<file path="config.mk">
export PLATFORM = asap7
export DESIGN_NAME = adex_param_frame_tx
export DESIGN_NICKNAME = d
export VERILOG_FILES = /design/src/rtl/adex_param_frame_tx.sv
export SDC_FILE = /design/constraint.sdc
export NUM_CORES = 1
export LEC_CHECK = 0
export BUFFER_PORTS_ARGS = -buffer_cell BUFx2_ASAP7_75t_R
export CAP_MARGIN = 15
export CORE_ASPECT_RATIO = 1.5
export CORE_UTILIZATION = 58
export CORNER = TC
export DETAILED_ROUTE_END_ITERATION = 6
export GPL_ROUTABILITY_DRIVEN = 0
export PLACE_DENSITY = 0.83
export SLEW_MARGIN = 20
export SYNTH_ARGS = -nofsm -noshare
export SYNTH_HDL_FRONTEND = slang
export SYNTH_SLANG_ARGS = --single-unit
</file>
<file path="constraint.sdc">
# times in ps, capacitances in fF
create_clock -name clk -period 393 [get_ports clk]
set_input_delay 78.6 -clock clk [delete_from_list [all_inputs] [get_ports clk]]
set_output_delay 78.6 -clock clk [all_outputs]
set_load 5 [all_outputs]
</file>
<file path="src/rtl/adex_param_frame_tx.sv">
`timescale 1ns/1ps
// adex_param_frame_tx
// Sends one 64-bit AdEx parameter set to the neuron tile's nibble-serial
// loader. The frame is: arm (load_mode high, strobe line low), then 18
// load_enable strobes carrying start (0x0), 16 data nibbles (byte 0 first,
// high nibble first), and the 0xF footer. After the frame, load_mode is held
// high so the receiver can commit. A one-cycle done pulse ends the frame.
//
// Parameters
//   STROBE_HIGH  cycles load_enable is high per strobe        (1..255)
//   STROBE_LOW   cycles load_enable is low between strobes    (2..255)
//   HOLD_CYCLES  cycles load_mode stays high after the footer (1..255)
//
// Ports
//   clk          clock
//   rst_n        asynchronous active-low reset; clears every output
//   start        frame request, accepted only while idle
//   params       byte k = params[8k+7:8k]: DeltaT, TauW, a, b, Vreset, VT,
//                Ibias, C for k = 0..7; captured on the accepting cycle
//   busy         high from the cycle after acceptance through the hold phase
//   done         one-cycle completion pulse
//   load_mode    to receiver load_mode  (ui_in[4])
//   load_enable  to receiver load_enable (ui_in[3])
//   nibble_out   to receiver nibble bus (uio_in[3:0])
module adex_param_frame_tx #(
  parameter int unsigned STROBE_HIGH = 2,
  parameter int unsigned STROBE_LOW  = 2,
  parameter int unsigned HOLD_CYCLES = 4
) (
  input  logic        clk,
  input  logic        rst_n,
  input  logic        start,
  input  logic [63:0] params,
  output logic        busy,
  output logic        done,
  output logic        load_mode,
  output logic        load_enable,
  output logic [3:0]  nibble_out
);

  if (STROBE_HIGH < 1 || STROBE_HIGH > 255) begin : g_bad_strobe_high
    $fatal(1, "adex_param_frame_tx: STROBE_HIGH must be in 1..255");
  end
  // A low phase of 2 keeps every rising edge clear of the receiver's
  // one-cycle latch state.
  if (STROBE_LOW < 2 || STROBE_LOW > 255) begin : g_bad_strobe_low
    $fatal(1, "adex_param_frame_tx: STROBE_LOW must be in 2..255");
  end
  if (HOLD_CYCLES < 1 || HOLD_CYCLES > 255) begin : g_bad_hold
    $fatal(1, "adex_param_frame_tx: HOLD_CYCLES must be in 1..255");
  end

  localparam logic [7:0] HIGH_LAST = 8'(STROBE_HIGH - 1);
  localparam logic [7:0] LOW_LAST  = 8'(STROBE_LOW - 1);
  localparam logic [7:0] HOLD_LAST = 8'(HOLD_CYCLES - 1);
  localparam logic [4:0] LAST_STROBE = 5'd17;

  typedef enum logic [2:0] {
    S_IDLE,
    S_ARM,
    S_HIGH,
    S_LOW,
    S_HOLD,
    S_DONE
  } state_t;

  state_t      state;
  logic [7:0]  phase;
  logic [4:0]  strobe;
  logic [63:0] shadow;
  logic [3:0]  next_nibble;

  // Nibble for strobe+1, presented on the falling edge of the current strobe.
  // For strobe s in 0..15 the next strobe carries data nibble s: byte s/2,
  // high nibble when s is even, so the bit offset is {s[3:1], ~s[0], 2'b00}.
  always_comb begin
    next_nibble = '0;
    if (strobe == 5'd16) begin
      next_nibble = 4'hF;
    end else if (strobe < 5'd16) begin
      next_nibble = shadow[{strobe[3:1], ~strobe[0], 2'b00} +: 4];
    end
  end

  always_ff @(posedge clk or negedge rst_n) begin
    if (!rst_n) begin
      state       <= S_IDLE;
      phase       <= '0;
      strobe      <= '0;
      shadow      <= '0;
      busy        <= 1'b0;
      done        <= 1'b0;
      load_mode   <= 1'b0;
      load_enable <= 1'b0;
      nibble_out  <= '0;
    end else begin
      case (state)
        S_IDLE: begin
          if (start && !busy) begin
            shadow      <= params;
            phase       <= '0;
            strobe      <= '0;
            busy        <= 1'b1;
            load_mode   <= 1'b1;
            load_enable <= 1'b0;
            nibble_out  <= '0;
            state       <= S_ARM;
          end
        end

        S_ARM: begin
          if (phase == LOW_LAST) begin
            phase       <= '0;
            strobe      <= '0;
            load_enable <= 1'b1;
            state       <= S_HIGH;
          end else begin
            phase <= phase + 8'd1;
          end
        end

        S_HIGH: begin
          if (phase == HIGH_LAST) begin
            phase       <= '0;
            load_enable <= 1'b0;
            // Footer value stays on the bus through the hold phase.
            if (strobe != LAST_STROBE) begin
              nibble_out <= next_nibble;
            end
            state <= S_LOW;
          end else begin
            phase <= phase + 8'd1;
          end
        end

        S_LOW: begin
          if (phase == LOW_LAST) begin
            phase <= '0;
            if (strobe == LAST_STROBE) begin
              state <= S_HOLD;
            end else begin
              strobe      <= strobe + 5'd1;
              load_enable <= 1'b1;
              state       <= S_HIGH;
            end
          end else begin
            phase <= phase + 8'd1;
          end
        end

        S_HOLD: begin
          if (phase == HOLD_LAST) begin
            phase      <= '0;
            busy       <= 1'b0;
            done       <= 1'b1;
            load_mode  <= 1'b0;
            nibble_out <= '0;
            state      <= S_DONE;
          end else begin
            phase <= phase + 8'd1;
          end
        end

        S_DONE: begin
          done  <= 1'b0;
          state <= S_IDLE;
        end

        default: begin
          state <= S_IDLE;
        end
      endcase
    end
  end

endmodule

</file>
==> results of run 1 <==
## layout make-up
type,count,area [µm²]
well taps,96,2.799
fillers,619,34.28
clock inverters,4,0.3208
repair buffers,79,6.065
clock buffers,12,1.473
inverters,48,2.114
multi-input cells,306,29.54
tie cells,87,3.805
flip-flops and latches,87,32.98
## cells in the mapped netlist (2+ instances only)
library cell             count  area share (%)
OR5x1_ASAP7_75t_R            7             1.2
AND3x1_ASAP7_75t_R          11             1.4
OR2x2_ASAP7_75t_R            6            0.78
OA21x2_ASAP7_75t_R           8             1.2
AND4x1_ASAP7_75t_R           4            0.61
INVx1_ASAP7_75t_R           47             3.1
BUFx6f_ASAP7_75t_R           2            0.43
OR4x1_ASAP7_75t_R            9             1.4
OAI21x1_ASAP7_75t_R         10             1.7
AND2x2_ASAP7_75t_R           7            0.91
AO32x1_ASAP7_75t_R           2            0.35
DFFASRHQNx1_ASAP7_75t_R     87              49
AOI21x1_ASAP7_75t_R          6             1.0
AO21x1_ASAP7_75t_R          71             9.3
BUFx2_ASAP7_75t_R           24             2.6
NOR2x1_ASAP7_75t_R          73             9.5
XNOR2x2_ASAP7_75t_R          2            0.48
BUFx3_ASAP7_75t_R            3            0.39
NAND2x1_ASAP7_75t_R         43             5.6
OA211x2_ASAP7_75t_R         34             5.9
OR3x1_ASAP7_75t_R            6            0.78
## state kept, by name, summed over array words and instances, names as in the netlist
register,count
phase,8
strobe,5
nibble_out,4
state,3
load_enable,1
shadow,64
load_mode,1
done,1
## metrics by stage
step | utilization [%] | total power, mW | instances | instance area, µm² | worst slack (ps)
after CTS | 69.77 | 0.3984 | 719 | 79.10 | 66.35
after detailed placement | 68.18 | 0.2417 | 703 | 77.30 | 66.72
final | 69.77 | 0.3972 | 719 | 79.10 | 58.93
after global routing | 69.77 | 0.4077 | 719 | 79.10 | 53.62
after floorplan | - | 0.2247 | 558 | 70.86 | 83.38
after global placement | 68.18 | 0.2416 | 703 | 77.30 | 73.26
## logic make-up (layout without fill, tap and decap cells)
logic type,count (synthesis),count (layout)
AOI/OAI and AO/OA,134,134
DFF,87,87
and+or+nand+nor,169,169
xor gates and xnor gates,3,3
other,1,87
buffers and inverters,78,143
## worst max-delay path: stages, from the launching register on
cell and delay [ps]:
DFFASRHQNx1_ASAP7_75t_R 102, AND3x1_ASAP7_75t_R 50, AND3x1_ASAP7_75t_R 40, BUFx6f_ASAP7_75t_R 45
NOR2x1_ASAP7_75t_R 28, AO21x1_ASAP7_75t_R 27
## worst paths after layout
| kind | to | from | depth (start not counted) |
|---|---|---|---|
| setup reg to reg | shadow[20] | state[0] | 5 |
| hold reg to reg | done | done | 1 |
| max in group asynchronous | shadow[30] | rst_n | 2 |
| hold / removal | shadow[41] | params[41] | 2 |
| min in group asynchronous | shadow[8] | rst_n | 2 |
| setup / recovery | shadow[20] | state[0] | 5 |
## layout by cell type (no fill, tap or decap), drive strengths merged
master | netlist | layout
TIEHI | 1 | 87
AOI22 | 1 | 1
OR4 | 9 | 9
NAND2 | 43 | 43
AO221 | 1 | 1
OA21 | 8 | 8
NOR2 | 73 | 73
OR2 | 6 | 6
XNOR2 | 2 | 2
AOI21 | 6 | 6
INV | 48 | 52
AND5 | 2 | 2
AND2 | 7 | 7
AND3 | 11 | 11
OR5 | 7 | 7
AND4 | 5 | 5
XOR2 | 1 | 1
BUF | 30 | 91
OA211 | 34 | 34
DFFASRHQN | 87 | 87
OR3 | 6 | 6
AO32 | 2 | 2
AO21 | 71 | 71
OAI21 | 10 | 10
AO211 | 1 | 1
## power groups by stage
stage          clock [mW]  combinational, mW  sequential [mW]
2_1_floorplan           0            0.00610            0.219
3_3_place_gp            0             0.0230            0.219
6_report            0.162             0.0234            0.212
3_5_place_dp            0             0.0231            0.219
4_1_cts             0.164             0.0231            0.211
5_1_grt             0.171             0.0251            0.211
## routing by layer
| metal | up-vias | wire length, µm |
|---|---|---|
| M1 | 1793 | - |
| M2 | 2480 | 392 |
| M3 | 338 | 700 |
| M4 | 54 | 113 |
| M5 | 0 | 69 |
| M6 | 0 | 0 |
| M7 | - | 0 |
==> results.rst, run 1 <==
.. list-table::
   :header-rows: 1

   * - Metric
     - Value
   * - Clock tree from TritonCTS
     - built
   * - Die Outline Area
     - 163.6 µm²
   * - Category of the worst setup path capture point
     - flip-flop
   * - Synth Register Bits
     - 87
   * - Switching power
     - just over 0.1 mW
   * - GR M3 Demand/Resource
     - 21.65%
   * - Part of the power in registers
     - 53.3%
   * - Die outline height
     - 15.17 µm
   * - Post-route ant nets
     - 0
   * - Share of the synthesized area in compound gates (AO/OA/AOI/OAI)
     - 20.30%
   * - Max Root-Sink Buffers
     - 2
   * - Final cycle utilization of the critical path
     - between 80% and 90%
   * - Total CTS buffers
     - 9
   * - Post-Syn Instances
     - 472
   * - Via count of the first global-routing pass
     - 4418
   * - Detail-routed net length per standard cell
     - 1.775 µm
   * - Clock H-tree levels
     - 3
   * - Max Fanout on Critical Path
     - 70
   * - GR Util All Layers
     - about a tenth
   * - Cell row count
     - 48
   * - Internal power
     - slightly below 0.3 mW
   * - Unrepaired setup endpoints after global routing
     - no
   * - Xor and xnor fraction of the mapped netlist area
     - less than 1%
   * - Predominant post-synthesis flop cell
     - DFFASRHQNx1_ASAP7_75t_R
   * - Peak supply drop
     - about 2.5 mV
   * - Register area share after synthesis
     - 49.15%
   * - Final number of setup-violating endpoints
     - 0
   * - Drt first-iter violations
     - 168
   * - Skew-Pair Late Insertion Delay
     - 65 ps
   * - Via count
     - 4665
   * - Arr. time, crit path
     - slightly below 400 ps
   * - Slew of the pin with the lowest slew margin
     - 217.6 ps
   * - Max-slew violation count
     - 0
   * - Average vias per placed instance
     - roughly 6.5
   * - Worst hold slack
     - 29.02 ps
   * - Reg2reg setup slack
     - 59 ps
   * - CP Data Required Time
     - 453 ps
   * - Count of pins on the block boundary
     - between 70 and 80
   * - Largest net degree at the start of global routing
     - between 80 and 90
   * - Fraction of layout instances using a drive strength above 1
     - about a quarter
   * - Per-instance average area after synthesis
     - roughly 0.14 µm²
   * - DRC violations left
     - 0
   * - Count of synthesis-stage warnings from yosys
     - 1
   * - Leakage
     - 65.57 nW
   * - Post-cts resize count
     - 0
   * - Adder and majority gate portion of the synthesized area
     - 0%
   * - GR Layer Usage M2
     - 20.15%
   * - Core area
     - 113.4 µm²
   * - Number of nets in the layout
     - 685
   * - Number of library cell types mapped by synthesis
     - 31
   * - Kind of launch point of the worst setup path
     - flip-flop
   * - Dominant combinational cell family by area after synthesis
     - simple AND/OR/NAND/NOR gates
   * - Sink count of the clock tree
     - 87
   * - # port buffers
     - 74
   * - Final critical-path required period
     - approximately 330 ps
   * - Global-route track usage on M4
     - slightly below 3%
   * - Synthesis-to-layout area growth
     - 17.88%
   * - CP Class
     - flip-flop to flip-flop
   * - Detailed placement HPWL
     - 966 µm
   * - Number of buffers added for setup after CTS
     - 0
   * - Count of endpoints failing hold in the final timing report
     - 0
   * - Most used routing layer in global routing
     - M3
   * - Sw frac
     - 26.01%
   * - Cts hold-fix bufs
     - 0
   * - Post-detailed-routing wire length
     - 1.276 mm
   * - Reg clk slew, reported paths
     - 28 ps
   * - Worst min path class
     - input port to flip-flop
   * - Fraction of power consumed by the clock network
     - 40.8%
   * - Simple-gate share of the synthesized area
     - 23.01%
   * - Worst slew margin relative to its limit
     - 32.01%
   * - Area of the mapped netlist
     - 67.10 µm²
   * - Share of total power in combinational logic
     - 5.9%
   * - First-pass iteration count of the detailed router
     - 2
   * - Max Cap Violations
     - 0
   * - Clock skew after layout
     - a little under 5 ps
   * - Post-Route Setup TNS
     - 0 ps
   * - Maximum clock frequency
     - 2993 MHz
   * - Root Buffer
     - BUFx4_ASAP7_75t_R
   * - Power Dens Cells
     - 5022 nW/µm²
   * - Antenna cell count
     - 0
   * - Final global-route overflow total
     - 0
   * - Share of async-settable or async-resettable flops after synthesis
     - between 90% and 100%
   * - Global-route wire length before repair
     - between 2 and 2.5 mm
   * - Initial core utilization
     - 59.18%
   * - DIE WIDTH
     - approximately 11 µm
   * - Status
     - finished clean
Power figures use the tool's default switching activity.
==> run 2: changes to the inputs <==
CORE_MARGIN = 3   (was default)
==> run 2 against run 1 <==
Via count fell by 1.1%. Non-clock buffer count increased by 1. First-iteration DRC count is 45% higher. Final cell count is 0.14% lower. Register-to-register slack worse by 9 ps. Hold slack better by 0.59 ps.
==> results.rst, run 2 (synthesis results as in run 1) <==
.. list-table::
   :header-rows: 1

   * - Metric
     - Value
   * - Arr. time, crit path
     - 402 ps
   * - Status
     - finished clean
   * - Max-slew violation count
     - 0
   * - Final critical-path required period
     - 343.5 ps
   * - Cell type of the slowest stage on the worst timing path
     - DFFASRHQNx1_ASAP7_75t_R
   * - Detail-routed net length per standard cell
     - 1.981 µm
   * - GR Util All Layers
     - ~6.1%
   * - Via count
     - 4614
   * - Worst Min Path Start
     - params[39]
   * - Post-Route Setup TNS
     - 0 ps
   * - Drt first-iter violations
     - 243
   * - Largest net degree at the start of global routing
     - 130
   * - Worst min path class
     - input port to flip-flop
   * - Worst hold slack
     - 29.60 ps
   * - Cell row count
     - 47
   * - Power Dens Cells
     - 5006 nW/µm²
   * - Area of placed instances
     - between 70 and 80 µm²
   * - Leading cell types in the layout, fill and taps excluded
     - DFFASRHQNx1_ASAP7_75t_R (87), TIEHIx1_ASAP7_75t_R (87), BUFx2_ASAP7_75t_R (74)
   * - Number of buffer and inverter instances along the worst setup path
     - 2
   * - Final cycle utilization of the critical path
     - roughly 87%
   * - Register with the most flip-flops
     - shadow
   * - Synthesis-to-layout area growth
     - 18.47%
   * - Sink count of the clock tree
     - 87
   * - Fraction of layout instances using a drive strength above 1
     - 25.32%
   * - Number of nets in the layout
     - 686
   * - Unrepaired setup endpoints after global routing
     - no
   * - Total CTS buffers
     - 9
   * - Cts hold-fix bufs
     - 0
   * - Slew of the pin with the lowest slew margin
     - 232.9 ps
   * - GR M3 Demand/Resource
     - 12.16%
   * - Post-route ant nets
     - 0
   * - Final global-route overflow total
     - 0
   * - DRC violations left
     - 0
   * - Placed Cells incl. Taps
     - roughly 700
   * - Final number of setup-violating endpoints
     - 0
   * - Crit-path leading delay family
     - simple AND/OR/NAND/NOR gates
   * - Internal power
     - 0.2899 mW
   * - Count of endpoints failing hold in the final timing report
     - 0
   * - Finished layout cell area
     - approximately 80 µm²
   * - Count of pins on the block boundary
     - 75
   * - Biggest registers after layout
     - shadow x64, phase x8, strobe x5
   * - Share of total power in combinational logic
     - 5.8%
   * - Clock skew after layout
     - 4.096 ps
   * - Fraction of power consumed by the clock network
     - 41.0%
   * - Average vias per placed instance
     - 6.426
   * - Core area
     - ~110 µm²
   * - Peak supply drop
     - 1.874 mV
   * - Kind of launch point of the worst setup path
     - flip-flop
   * - Root Buffer
     - BUFx4_ASAP7_75t_R
   * - Crit path largest cell delay
     - 89 ps
   * - Clock tree from TritonCTS
     - built
   * - Top cell by count, worst path
     - AND3x1_ASAP7_75t_R
   * - Antenna cell count
     - 0
   * - Worst slew margin relative to its limit
     - 27.22%
   * - Via count of the first global-routing pass
     - 4419
   * - Global-route track usage on M4
     - 3.857%
   * - Part of the power in registers
     - 53.2%
   * - Flip-flop count of the largest register, all copies and words added
     - 64
   * - Cell-by-cell trace of the critical path
     - BUFx3 > AND3x1 > AND3x1 > BUFx24 > NOR2x1 > AO21x1
   * - Number of buffers added for setup after CTS
     - 0
   * - Max Root-Sink Buffers
     - 2
   * - CP Data Required Time
     - 451 ps
   * - Reg-to-reg startpoint
     - state[2]
   * - Post-cts resize count
     - 0
   * - End-of-flow core utilization
     - 71.60%
   * - Most used routing layer in global routing
     - M3
   * - Worst setup path startpoint
     - state[2]
   * - Global-route wire length before repair
     - approximately 2.2 mm
   * - Die outline height
     - between 15 and 20 µm
   * - Post-detailed-routing wire length
     - 1.422 mm
   * - Number of standard cells in the layout, taps in and fillers out
     - just over 700
   * - Switching power
     - 0.1080 mW
   * - Detailed placement HPWL
     - between 1 and 1.5 mm
   * - Power consumption
     - roughly 0.40 mW
   * - First-pass iteration count of the detailed router
     - 4
   * - Maximum clock frequency
     - 2911 MHz
   * - Max Cap Violations
     - 0
   * - CP Class
     - flip-flop to flip-flop
   * - # port buffers
     - 74
   * - Initial core utilization
     - 60.44%
   * - Die Outline Area
     - 283.4 µm²
   * - Clock H-tree levels
     - 3
   * - Reg clk slew, reported paths
     - 28 ps
   * - DIE WIDTH
     - about 15 µm
   * - Category of the worst setup path capture point
     - flip-flop
   * - Skew-Pair Late Insertion Delay
     - 65 ps
   * - Worst slack after detailed placement
     - around 63 ps
   * - Worst setup margin
     - about 50 ps
   * - Leakage
     - around 66 nW
   * - GR Layer Usage M2
     - 10.77%
   * - Max Fanout on Critical Path
     - 129
   * - Sw frac
     - 27.13%
[run 2: cell types whose count changed in the layout (fill, tap and decap cells not counted), sizes merged]
| cell | previous run | this run |
|---|---|---|
| CKINVDC | 0 | 1 |
[run 2: cell type report]
cell class                 count  area, µm²
inverter                      48      2.114
sequential                    87      32.98
clock buffer                  11      1.327
multi-input combinational    306      29.54
clock inverter                 5     0.6561
fill                         571      31.52
timing repair buffer          80      6.328
tap                           94      2.741
tie                           87      3.805
[run 2: power by group through the flow]
stage | clock [mW] | sequential (mW) | combinational (mW)
3_5_place_dp | 0 | 0.219 | 0.0229
5_1_grt | 0.174 | 0.211 | 0.0248
2_1_floorplan | 0 | 0.219 | 0.00610
3_3_place_gp | 0 | 0.219 | 0.0227
6_report | 0.163 | 0.212 | 0.0231
4_1_cts | 0.165 | 0.211 | 0.0229
[run 2: path summary, 6_finish.rpt]
kind                                      end  slack, ps  cells past startpoint
worst max-delay path                shadow[4]         50                      6
worst min-delay path               shadow[39]         30                      2
worst max register to register      shadow[4]         50                      6
worst min register to register           done         57                      1
max in group asynchronous       nibble_out[2]        285                      2
min in group asynchronous           shadow[8]         31                      2
[run 2: per-layer routing]
layer	vias up	wire length [µm]	share of wire (%)
M3	321	696	49
M1	1795	-	-
M4	66	204	14
M2	2432	399	28
M7	-	0	0
M5	0	121	8.5
M6	0	0	0
